<file path="src/rtl/div.sv">
// Sequential restoring divider, one quotient bit per cycle.
// Define DIV_SIGNED_EN for two's complement operands.
module div #(
  parameter int WIDTH = 32
) (
  input  logic             CLK,
  input  logic             rst,
  input  logic             start,
  input  logic [WIDTH-1:0] A,
  input  logic [WIDTH-1:0] B,
  output logic             busy,
  output logic             done,
  output logic [WIDTH-1:0] Q,
  output logic [WIDTH-1:0] R,
  output logic             div_by_zero
);

  localparam int CW = (WIDTH > 1) ? $clog2(WIDTH) : 1;

  typedef enum logic [1:0] {
    IDLE,
    CALC,
    DONE
  } state_t;

  state_t           state_q, state_d;
  logic [CW-1:0]    cnt_q, cnt_d;
  logic [WIDTH-1:0] rem_q, rem_d;
  logic [WIDTH-1:0] quo_q, quo_d;
  logic [WIDTH-1:0] dvs_q, dvs_d;
  logic [WIDTH-1:0] q_q, q_d;
  logic [WIDTH-1:0] r_q, r_d;
  logic             dbz_q, dbz_d;

  logic [WIDTH:0]   shl;
  logic [WIDTH:0]   diff;
  logic [WIDTH-1:0] a_mag;
  logic [WIDTH-1:0] b_mag;
  logic             accept;
  logic             last;

`ifdef DIV_SIGNED_EN
  logic qneg_q, qneg_d;
  logic rneg_q, rneg_d;

  always_comb begin
    a_mag = A[WIDTH-1] ? ('0 - A) : A;
    b_mag = B[WIDTH-1] ? ('0 - B) : B;
  end
`else
  always_comb begin
    a_mag = A;
    b_mag = B;
  end
`endif

  always_comb begin
    state_d = state_q;
    cnt_d   = cnt_q;
    rem_d   = rem_q;
    quo_d   = quo_q;
    dvs_d   = dvs_q;
    q_d     = q_q;
    r_d     = r_q;
    dbz_d   = dbz_q;
`ifdef DIV_SIGNED_EN
    qneg_d  = qneg_q;
    rneg_d  = rneg_q;
`endif
    shl     = {rem_q, quo_q[WIDTH-1]};
    diff    = shl - {1'b0, dvs_q};
    accept  = start && (state_q != CALC);
    last    = (cnt_q == CW'(WIDTH - 1));

    case (state_q)
      IDLE, DONE: begin
        if (state_q == DONE) state_d = IDLE;
        if (accept) begin
          if (B == '0) begin
            // Zero divisor skips iteration entirely.
            state_d = DONE;
            q_d     = '1;
            r_d     = A;
            dbz_d   = 1'b1;
          end else begin
            state_d = CALC;
            cnt_d   = '0;
            rem_d   = '0;
            quo_d   = a_mag;
            dvs_d   = b_mag;
`ifdef DIV_SIGNED_EN
            qneg_d  = A[WIDTH-1] ^ B[WIDTH-1];
            rneg_d  = A[WIDTH-1];
`endif
          end
        end
      end
      CALC: begin
        rem_d = diff[WIDTH] ? shl[WIDTH-1:0] : diff[WIDTH-1:0];
        quo_d = {quo_q[WIDTH-2:0], ~diff[WIDTH]};
        cnt_d = cnt_q + CW'(1);
        if (last) begin
          state_d = DONE;
          dbz_d   = 1'b0;
`ifdef DIV_SIGNED_EN
          q_d     = qneg_q ? ('0 - quo_d) : quo_d;
          r_d     = rneg_q ? ('0 - rem_d) : rem_d;
`else
          q_d     = quo_d;
          r_d     = rem_d;
`endif
        end
      end
      default: state_d = IDLE;
    endcase
  end

  always_ff @(posedge CLK) begin
    if (rst) begin
      state_q <= IDLE;
      cnt_q   <= '0;
      rem_q   <= '0;
      quo_q   <= '0;
      dvs_q   <= '0;
      q_q     <= '0;
      r_q     <= '0;
      dbz_q   <= 1'b0;
`ifdef DIV_SIGNED_EN
      qneg_q  <= 1'b0;
      rneg_q  <= 1'b0;
`endif
    end else begin
      state_q <= state_d;
      cnt_q   <= cnt_d;
      rem_q   <= rem_d;
      quo_q   <= quo_d;
      dvs_q   <= dvs_d;
      q_q     <= q_d;
      r_q     <= r_d;
      dbz_q   <= dbz_d;
`ifdef DIV_SIGNED_EN
      qneg_q  <= qneg_d;
      rneg_q  <= rneg_d;
`endif
    end
  end

  assign busy        = (state_q == CALC);
  assign done        = (state_q == DONE);
  assign Q           = q_q;
  assign R           = r_q;
  assign div_by_zero = dbz_q;

endmodule

</file>
<file path="config.mk">
export PLATFORM = ihp-sg13g2
export DESIGN_NAME = div
export DESIGN_NICKNAME = d
export VERILOG_FILES = /design/src/rtl/div.sv
export SDC_FILE = /design/constraint.sdc
export NUM_CORES = 1
export LEC_CHECK = 0
export ABC_CLOCK_PERIOD_IN_PS = 6950
export BUFFER_PORTS_ARGS = -buffer_cell sg13g2_buf_2
export CORE_UTILIZATION = 55
export CTS_CLUSTER_SIZE = 5
export DETAILED_ROUTE_END_ITERATION = 6
export PLACE_DENSITY = 0.78
export SYNTH_ARGS = -nofsm -noshare
export SYNTH_HDL_FRONTEND = slang
export SYNTH_SLANG_ARGS = --single-unit
</file>
<file path="constraint.sdc">
create_clock -name CLK -period 6.95 [get_ports CLK]
set_input_delay 1.0425 -clock CLK [delete_from_list [all_inputs] [get_ports CLK]]
set_output_delay 1.0425 -clock CLK [all_outputs]
set_load 0.005 [all_outputs]
</file>
==> flow_metrics.env, run 1 <==
export IMPL_outcome="complete, but fails checks"
export IMPL_wl_per_cell_um=24.1
export IMPL_fin_crit_ps=3330
export IMPL_clk_latency_ps=370
export IMPL_grt_pass1_wl_um=58900
export IMPL_setup_violations=0
export IMPL_dominantRegCellSynth="dfrbpq_1"
export IMPL_first_global_vias=8851
export IMPL_use_metal3=0.170
export IMPL_synth_xor_area_share=0.0447
export IMPL_critPathLaunch="rem_q[1]"
export IMPL_utilization=0.692
export IMPL_synth_comb_area_leader="simple AND/OR/NAND/NOR gates"
export IMPL_postCtsSetupBuffers=0
export IMPL_hold_depth=2
export IMPL_grt_ovfl_total=0
export IMPL_syn_inst=1215
export IMPL_clk_pin_slew_ps=30
export IMPL_rsz0062_at_grt="false"
export IMPL_antenna_found_initial=0
export IMPL_r2r_end="R[5]"
export IMPL_syn_area_um2=17500
export IMPL_synth_most_common_cell="a21oi_1"
export IMPL_finalHoldViolations=0
export IMPL_cp_end_kind="flip-flop"
export IMPL_instances_no_fill=1579
export IMPL_core_area_um2=31000
export IMPL_avgSynthCellArea_um2=14.4
export IMPL_power_density_nw_per_um2=143
export IMPL_hold_slack_ps=290
export IMPL_multi_input_area_um2=8280
export IMPL_synth_mux_area_frac=0.00425
export IMPL_clockBufferDepth=3
export IMPL_top_usage_layer="Metal2"
export IMPL_place_congestion=0.582
export IMPL_final_setup_skew_ps=8.74
export IMPL_dr_pass1_iters=4
export IMPL_cp_data_arrival_time_ps=3560
export IMPL_yosys_top_cells_count="a21oi_1, nand2_1, dfrbpq_1"
export IMPL_p_leak_nw=703
export IMPL_io_buffers=133
export IMPL_cts_tree="done"
export IMPL_reg2reg_depth=16
export IMPL_synthSimpleGateAreaFrac=0.233
export IMPL_htree_levels=5
export IMPL_via_per_inst=5.76
export IMPL_final_area_um2=21400
export IMPL_dp_cells=1522
export IMPL_global_route_usage_total=0.110
export IMPL_cts_buffers=49
export IMPL_path_max_fanout=8
export IMPL_place_ws_ps=3740
export IMPL_fin_crit_sh=0.480
export IMPL_totalWireLength_um=38100
export IMPL_worst_slack_ps=3620
export IMPL_tns_ps=0
export IMPL_nets=1640
export IMPL_violations="max-fanout violations"
export IMPL_critPathRequiredTime_ps=7180
export IMPL_metal2_usage=0.278
export IMPL_dp_hpwl_um=30100
export IMPL_synth_top_area_frac=0.470
export IMPL_max_slew_margin_rel=0.744
export IMPL_cts_repair_resized=0
export IMPL_tap_cells=0
export IMPL_die_h_um=213
export IMPL_drt_iter0_drc=615
export IMPL_ys_seq_area_frac=0.470
export IMPL_num_rows=46
export IMPL_grt_max_degree=17
export IMPL_metal4_usage=0.00359
export IMPL_synth_top_cell_by_area="dfrbpq_1"
export IMPL_vdd_drop_max_mv=3.29
export IMPL_placed_area_um2=19900
export IMPL_die_w_um=213
export IMPL_worstMarginPinSlew_ps=643
export IMPL_synth_seq_cells=168
export IMPL_cp_endpoint="R[5]"
export IMPL_drive_gt1_frac=0.121
export IMPL_cap_violations=0
export IMPL_min_path_type="reg -> reg"
export IMPL_seq_area_um2=8230
export IMPL_synthTopCellsByArea="dfrbpq_1, a21oi_1, nand2_1"
export IMPL_drtAntennaViolNets=0
export IMPL_fillers=1566
export IMPL_rrSetupSlack_ps=3620
export IMPL_cp_start_kind="flip-flop"
export IMPL_total_power_mw=3.07
export IMPL_reg2reg_from="rem_q[1]"
export IMPL_cts_root_buf="buf_8"
export IMPL_yosys_warnings=1
export IMPL_final_max_slew_violation_count=0
export IMPL_syn_to_final_growth_pct=22.4
export IMPL_drc=0
export IMPL_start_util=0.566
export IMPL_dieArea_um2=45600
export IMPL_max_freq_mhz=300
export IMPL_crit_type="reg -> reg"
export IMPL_io_pins=134
export IMPL_synth_compound_area_share=0.191
export IMPL_ys_types=35
export IMPL_diodes=0
export IMPL_clock_sinks=168
export IMPL_min_from="R[15]"
export IMPL_postCtsHoldBufs=0
export IMPL_drv_fanout=1
export IMPL_vias=9100
-- state kept, by name, indices dropped and copies added, names as in the netlist --
| name | flops |
|---|---|
| rem_q | 32 |
| quo_q | 32 |
| Q | 32 |
| dvs_q | 32 |
| cnt_q | 5 |
| R | 32 |
| div_by_zero | 1 |
| state_q | 2 |
-- cell usage in the layout (no fill, tap or decap), drive strengths merged, types with 5 or more instances in the layout --
cell / instances
a21o: 13
a21oi: 226
a221oi: 5
a22oi: 6
and2: 8
buf: 286
dfrbpq: 168
inv: 45
nand2: 214
nand2b: 44
nand3: 18
nand4: 5
nor2: 97
nor2b: 28
nor3: 45
nor4: 22
o21ai: 107
tiehi: 168
xnor2: 37
xor2: 17
-- critical path, stage by stage (launching register included) --
cell and delay (ps):
dfrbpq_1 190, inv_1 80, o21ai_1 180, a221oi_1 170, nor3_2 170, a221oi_1 180, o21ai_1 320, o21ai_1 180
a221oi_1 440, mux2_1 330, buf_1 180, buf_1 170, buf_1 160, a21oi_1 120, xor2_1 150, o21ai_1 80
o21ai_1 90
-- final cells by class --
| type | count | share of cell area |
|---|---|---|
| clock buffer | 49 | 0.0701 |
| clock inverter | 8 | 0.00203 |
| inverter | 37 | 0.00939 |
| multi-input combinational | 912 | 0.386 |
| sequential | 168 | 0.384 |
| tie | 168 | 0.0569 |
| timing repair buffer | 237 | 0.0915 |
-- kinds of logic after synthesis --
logic type | Yosys count
XOR/XNOR | 54
AO/OA/AOI/OAI | 357
buffers and inverters | 134
AND/OR/NAND/NOR | 497
flip-flops | 168
other | 1
multiplexers | 4
-- layer usage --
layer / up-vias / routed length [um]
Metal5: - / 40
Metal4: 4 / 1410
Metal3: 238 / 16400
Metal2: 4061 / 20200
Metal1: 4797 / -
-- how the worst min path moves through the flow --
| stage | endpoint | slack [ps] |
|---|---|---|
| after floorplan | R[22] | 270 |
| after global placement | R[15] | 280 |
| after detailed placement | R[15] | 280 |
| after CTS | R[15] | 290 |
| after global routing | R[15] | 320 |
| final | R[15] | 290 |
-- power by group --
group	internal (mW)	switching (mW)	total, mW
Combinational	0.260	0.375	0.636
Sequential	1.38	0.0440	1.43
Clock	0.686	0.321	1.01
Total	2.33	0.741	3.07
Note: power is estimated with default switching activity, not from simulation.
==> run 2: changes to the inputs <==
- ABC_CLOCK_PERIOD_IN_PS: 6950 -> 3100
- clock period: 6.95 -> 3.1 ns (I/O delays scaled with it)
==> flow_metrics.env, run 2 (synthesis gave the netlist of run 1 again) <==
export IMPL_outcome="complete, but fails checks"
export IMPL_violations="max-fanout violations"
export IMPL_cp_cell_sequence="buf_1 > xnor2_1 > and4_1 > nor4_1 > nor3_1 > a221oi_1 > o21ai_1 > o21ai_1 > a221oi_1 > mux2_1 > buf_1 > a22oi_1 > mux2_1 > or3_1 > a21oi_1"
export IMPL_vias=9081
export IMPL_htree_levels=5
export IMPL_dieArea_um2=45600
export IMPL_cts_repair_resized=0
export IMPL_nets=1644
export IMPL_vdd_drop_max_mv=7.72
export IMPL_cts_root_buf="buf_8"
export IMPL_clk_latency_ps=370
export IMPL_cts_buffers=49
export IMPL_global_route_usage_total=0.112
export IMPL_hold_slack_ps=275
export IMPL_postCtsSetupBuffers=0
export IMPL_sequentialPowerShare=0.464
export IMPL_max_freq_mhz=358
export IMPL_worstMarginPinSlew_ps=417
export IMPL_postCtsHoldBufs=0
export IMPL_crit_type="reg -> reg"
export IMPL_cp_data_arrival_time_ps=3030
export IMPL_io_pins=134
export IMPL_cap_violations=0
export IMPL_cp_start_kind="flip-flop"
export IMPL_instances_no_fill=1583
export IMPL_setup_violations=0
export IMPL_path_max_fanout=8
export IMPL_min_path_type="in -> reg"
export IMPL_wl_per_cell_um=24.0
export IMPL_reg2reg_from="dvs_q[8]"
export IMPL_die_h_um=213
export IMPL_final_area_um2=21500
export IMPL_fin_crit_ps=2790
export IMPL_grt_max_degree=17
export IMPL_sw_frac_of_total=0.242
export IMPL_fin_crit_sh=0.901
export IMPL_tns_ps=0
export IMPL_finalHoldViolations=0
export IMPL_p_switching_mw=1.67
export IMPL_syn_to_final_growth_pct=22.6
export IMPL_rrSetupSlack_ps=310
export IMPL_io_buffers=133
export IMPL_grt_ovfl_total=0
export IMPL_drv_fanout=1
export IMPL_core_area_um2=31000
export IMPL_dp_cells=1526
export IMPL_p_int_mw=5.23
export IMPL_critPathSlowestCell="o21ai_1"
export IMPL_utilization=0.694
export IMPL_via_per_inst=5.74
export IMPL_dr_pass1_iters=5
export IMPL_cts_tree="done"
export IMPL_diodes=0
export IMPL_final_setup_skew_ps=8.23
export IMPL_placed_area_um2=19900
export IMPL_crit_buf_inv=2
export IMPL_dp_hpwl_um=30300
export IMPL_pwr_share_comb=0.209
export IMPL_p_leak_nw=708
export IMPL_critPathLaunch="dvs_q[8]"
export IMPL_power_density_nw_per_um2=321
export IMPL_start_util=0.566
export IMPL_layout_commonest_cell="a21oi_1"
export IMPL_antenna_found_initial=0
export IMPL_clock_sinks=168
export IMPL_clockBufferDepth=3
export IMPL_slowest_delay_ps=300
export IMPL_max_slew_margin_rel=0.834
export IMPL_clk_pin_slew_ps=30
export IMPL_drt_iter0_drc=631
export IMPL_drive_gt1_frac=0.123
export IMPL_first_global_vias=9166
export IMPL_tap_cells=0
export IMPL_critPathRequiredTime_ps=3340
export IMPL_cp_end_kind="flip-flop"
export IMPL_p_clk_frac=0.327
export IMPL_rsz0062_at_grt="false"
export IMPL_min_from="B[13]"
export IMPL_place_congestion=0.586
export IMPL_layout_common_cells="a21oi_1, nand2_1, dfrbpq_1, tiehi, buf_2"
export IMPL_final_max_slew_violation_count=0
export IMPL_grt_pass1_wl_um=59900
export IMPL_totalWireLength_um=37900
export IMPL_worst_path_dominant_cell_family="compound AO/OA/AOI/OAI gates"
export IMPL_num_rows=46
export IMPL_die_w_um=213
export IMPL_drtAntennaViolNets=0
export IMPL_drc=0
## run 2: cell type report
cell class	instances	area [um^2]
Fill cell	1550	9490
Clock buffer	49	1500
Inverter	37	201
Timing Repair Buffer	241	2000
Tie cell	168	1220
Sequential cell	168	8230
Multi-Input combinational cell	912	8280
Clock inverter	8	43.5
## run 2: path summary, 6_finish.rpt
check                            endpoint  cells past startpoint
worst max-delay path                R[24]                     15
worst min-delay path            dvs_q[13]                      3
worst max register to register      R[24]                     15
worst min register to register       R[5]                      2
## run 2: worst min-delay path: stages
cell and delay (ps):
buf_2 60, nand2_1 30, a21oi_1 50
## run 2: metal layers
layer	wire (um)	track usage
Metal2	20100	0.281
Metal3	16600	0.174
Metal4	1190	0.00223
Metal5	7	0
## run 2: through the flow
step / total power [mW] / setup slack [ps]
floorplan: 4.37 / 796
global placement: 4.60 / 518
detailed placement: 4.63 / 393
CTS: 6.90 / 334
global route: 7.20 / 117
finish: 6.90 / 308
## run 2: power groups by stage
| stage | Combinational (mW) | Sequential (mW) | Clock, mW |
|---|---|---|---|
| 5_1_grt | 1.60 | 3.21 | 2.38 |
| 2_1_floorplan | 1.19 | 3.18 | 0 |
| 3_5_place_dp | 1.40 | 3.23 | 0 |
| 6_report | 1.44 | 3.20 | 2.26 |
| 3_3_place_gp | 1.38 | 3.22 | 0 |
| 4_1_cts | 1.42 | 3.20 | 2.28 |
==> run 3: changes to the inputs <==
- ABC_AREA: not set -> 1
- HOLD_SLACK_MARGIN: not set -> 0.08
- MAX_ROUTING_LAYER: not set -> Metal4
==> flow_metrics.env, run 3 <==
export IMPL_outcome="complete, but fails checks"
export IMPL_violations="max-fanout violations, negative setup slack"
export IMPL_final_max_slew_violation_count=0
export IMPL_grt_ovfl_total=0
export IMPL_rsz0062_at_grt="true"
export IMPL_die_h_um=212
export IMPL_dp_hpwl_um=29900
export IMPL_dieArea_um2=44900
export IMPL_setup_violations=66
export IMPL_antenna_found_initial=0
export IMPL_cp_start_kind="flip-flop"
export IMPL_drt_iter0_drc=736
export IMPL_multi_input_area_um2=7910
export IMPL_syn_to_final_growth_pct=33.1
export IMPL_synth_top_area_frac=0.478
export IMPL_max_slew_margin_rel=0.818
export IMPL_avgSynthCellArea_um2=14.6
export IMPL_fin_crit_ps=3330
export IMPL_cts_buffers=49
export IMPL_syn_area_um2=17200
export IMPL_layout_common_cells="buf_1, tiehi, dfrbpq_1, a21oi_1, buf_2"
export IMPL_ys_seq_area_frac=0.478
export IMPL_place_congestion=0.647
export IMPL_totalWireLength_um=40000
export IMPL_final_setup_skew_ps=16.3
export IMPL_wl_metal3_um=15600
export IMPL_clock_sinks=168
export IMPL_instances_no_fill=1709
export IMPL_critPathSlowestCell="dfrbpq_2"
export IMPL_htree_levels=5
export IMPL_reg2reg_from="rem_q[0]"
export IMPL_cp_data_arrival_time_ps=3580
export IMPL_cpMostUsedCell="nand2_2"
export IMPL_max_freq_mhz=300
export IMPL_layout_commonest_cell="buf_1"
export IMPL_drtAntennaViolNets=0
export IMPL_tap_cells=0
export IMPL_grt_max_degree=17
export IMPL_worstMarginPinSlew_ps=456
export IMPL_dp_cells=1539
export IMPL_drv_fanout=1
export IMPL_ys_types=29
export IMPL_cap_violations=0
export IMPL_io_pins=134
export IMPL_start_util=0.562
export IMPL_dominantRegCellSynth="dfrbpq_1"
export IMPL_seq_area_um2=8240
export IMPL_synthTopCellsByArea="dfrbpq_1, a21oi_1, o21ai_1"
export IMPL_crit_type="reg -> reg"
export IMPL_cts_root_buf="buf_8"
export IMPL_die_w_um=212
export IMPL_yosys_warnings=1
export IMPL_wl_metal4_um=2670
export IMPL_crit_buf_inv=4
export IMPL_diodes=0
export IMPL_first_global_vias=9578
export IMPL_min_from="Q[28]"
export IMPL_synth_seq_cells=168
export IMPL_clk_pin_slew_ps=30
export IMPL_syn_inst=1182
export IMPL_io_buffers=133
export IMPL_drt_metal2_wl_um=21800
export IMPL_power_density_nw_per_um2=267
export IMPL_drc=0
export IMPL_path_max_fanout=8
export IMPL_global_route_usage_total=0.165
export IMPL_slowest_delay_ps=190
export IMPL_fillers=1392
export IMPL_worst_slack_ps=-230
export IMPL_clockBufferDepth=3
export IMPL_tns_ps=-12470
export IMPL_p_leak_nw=639
export IMPL_critPathLaunch="rem_q[0]"
export IMPL_yosys_top_cells_count="dfrbpq_1, a21oi_1, o21ai_1"
export IMPL_min_path_type="reg -> reg"
export IMPL_synth_most_common_cell="dfrbpq_1"
export IMPL_finalHoldViolations=0
export IMPL_core_area_um2=30600
export IMPL_worst_path_dominant_cell_family="simple AND/OR/NAND/NOR gates"
export IMPL_dr_pass1_iters=4
export IMPL_cts_tree="done"
export IMPL_synth_top_cell_by_area="dfrbpq_1"
export IMPL_num_rows=46
export IMPL_postCtsHoldBufs=0
export IMPL_total_power_mw=6.12
export IMPL_wl_per_cell_um=23.4
export IMPL_vdd_drop_max_mv=3.86
export IMPL_via_per_inst=5.55
export IMPL_cp_end_kind="flip-flop"
export IMPL_vias=9492
export IMPL_clk_latency_ps=380
export IMPL_fin_crit_sh=1.07
export IMPL_grt_pass1_wl_um=63100
export IMPL_drive_gt1_frac=0.233
export IMPL_utilization=0.747
export IMPL_critPathRequiredTime_ps=3350
export IMPL_nets=1770
==> run 3: routing by layer <==
| metal | vias to the layer above | track usage | share of wire |
|---|---|---|---|
| Metal1 | 4901 | - | - |
| Metal2 | 4209 | 0.324 | 0.54 |
| Metal3 | 382 | 0.167 | 0.39 |
| Metal4 | 0 | 0.00503 | 0.067 |
| Metal5 | - | - | 0 |
==> run 3: worst paths after layout <==
check                            endpoint  slack [ps]  depth (start not counted)
worst min register to register      Q[28]         290                          2
worst min-delay path                Q[28]         290                          2
worst max-delay path            rem_q[17]        -230                         41
worst max register to register  rem_q[17]        -230                         41
==> run 3: through the flow <==
stage | area (um^2) | hold slack, ps | setup WS, ps
6_report | 22900 | 289 | -230
5_1_grt | 22900 | 269 | -481
4_1_cts | 22600 | 271 | -43.0
3_5_place_dp | 20200 | 284 | -85.1
3_3_place_gp | 20200 | 281 | 6.12
2_1_floorplan | 18400 | 271 | 224
==> run 3: cell type report <==
| type | instances | share of cell area |
|---|---|---|
| Clock buffer | 49 | 0.0657 |
| Tie cell | 168 | 0.0533 |
| Timing Repair Buffer | 386 | 0.146 |
| Multi-Input combinational cell | 816 | 0.345 |
| Inverter | 114 | 0.0275 |
| Clock inverter | 8 | 0.00190 |
| Sequential cell | 168 | 0.360 |
==> run 3: report_power, final <==
part	internal, mW	switching (mW)	total [mW]
combinational	0.266	0.386	0.652
clock	1.54	0.726	2.26
sequential	3.14	0.0681	3.21
total	4.94	1.18	6.12
==> run 3: cell families after synthesis <==
| family | after synthesis | share of synthesized area |
|---|---|---|
| and+or+nand+nor | 472 | 0.245 |
| AOI/OAI and AO/OA | 316 | 0.177 |
| buffers and inverters | 197 | 0.0754 |
| DFF | 168 | 0.478 |
| xor gates and xnor gates | 28 | 0.0236 |
| other | 1 | 0.000422 |
==> run 3: worst reg2reg max path, delay by kind of cell, from the launching register on <==
kind            cells  stage delay [ps]
simple gates       36             2620
buf+inv             4              360
flops               1              190
compound gates      1               50
==> run 3: timing repair <==
| action | CTS | global route |
|---|---|---|
| pin swaps | 2 | 16 |
| setup buffers | 109 | 18 |
| gates cloned | 0 | 0 |
| resized for setup | 16 | 65 |
| endpoints found under the setup margin | 59 | 66 |
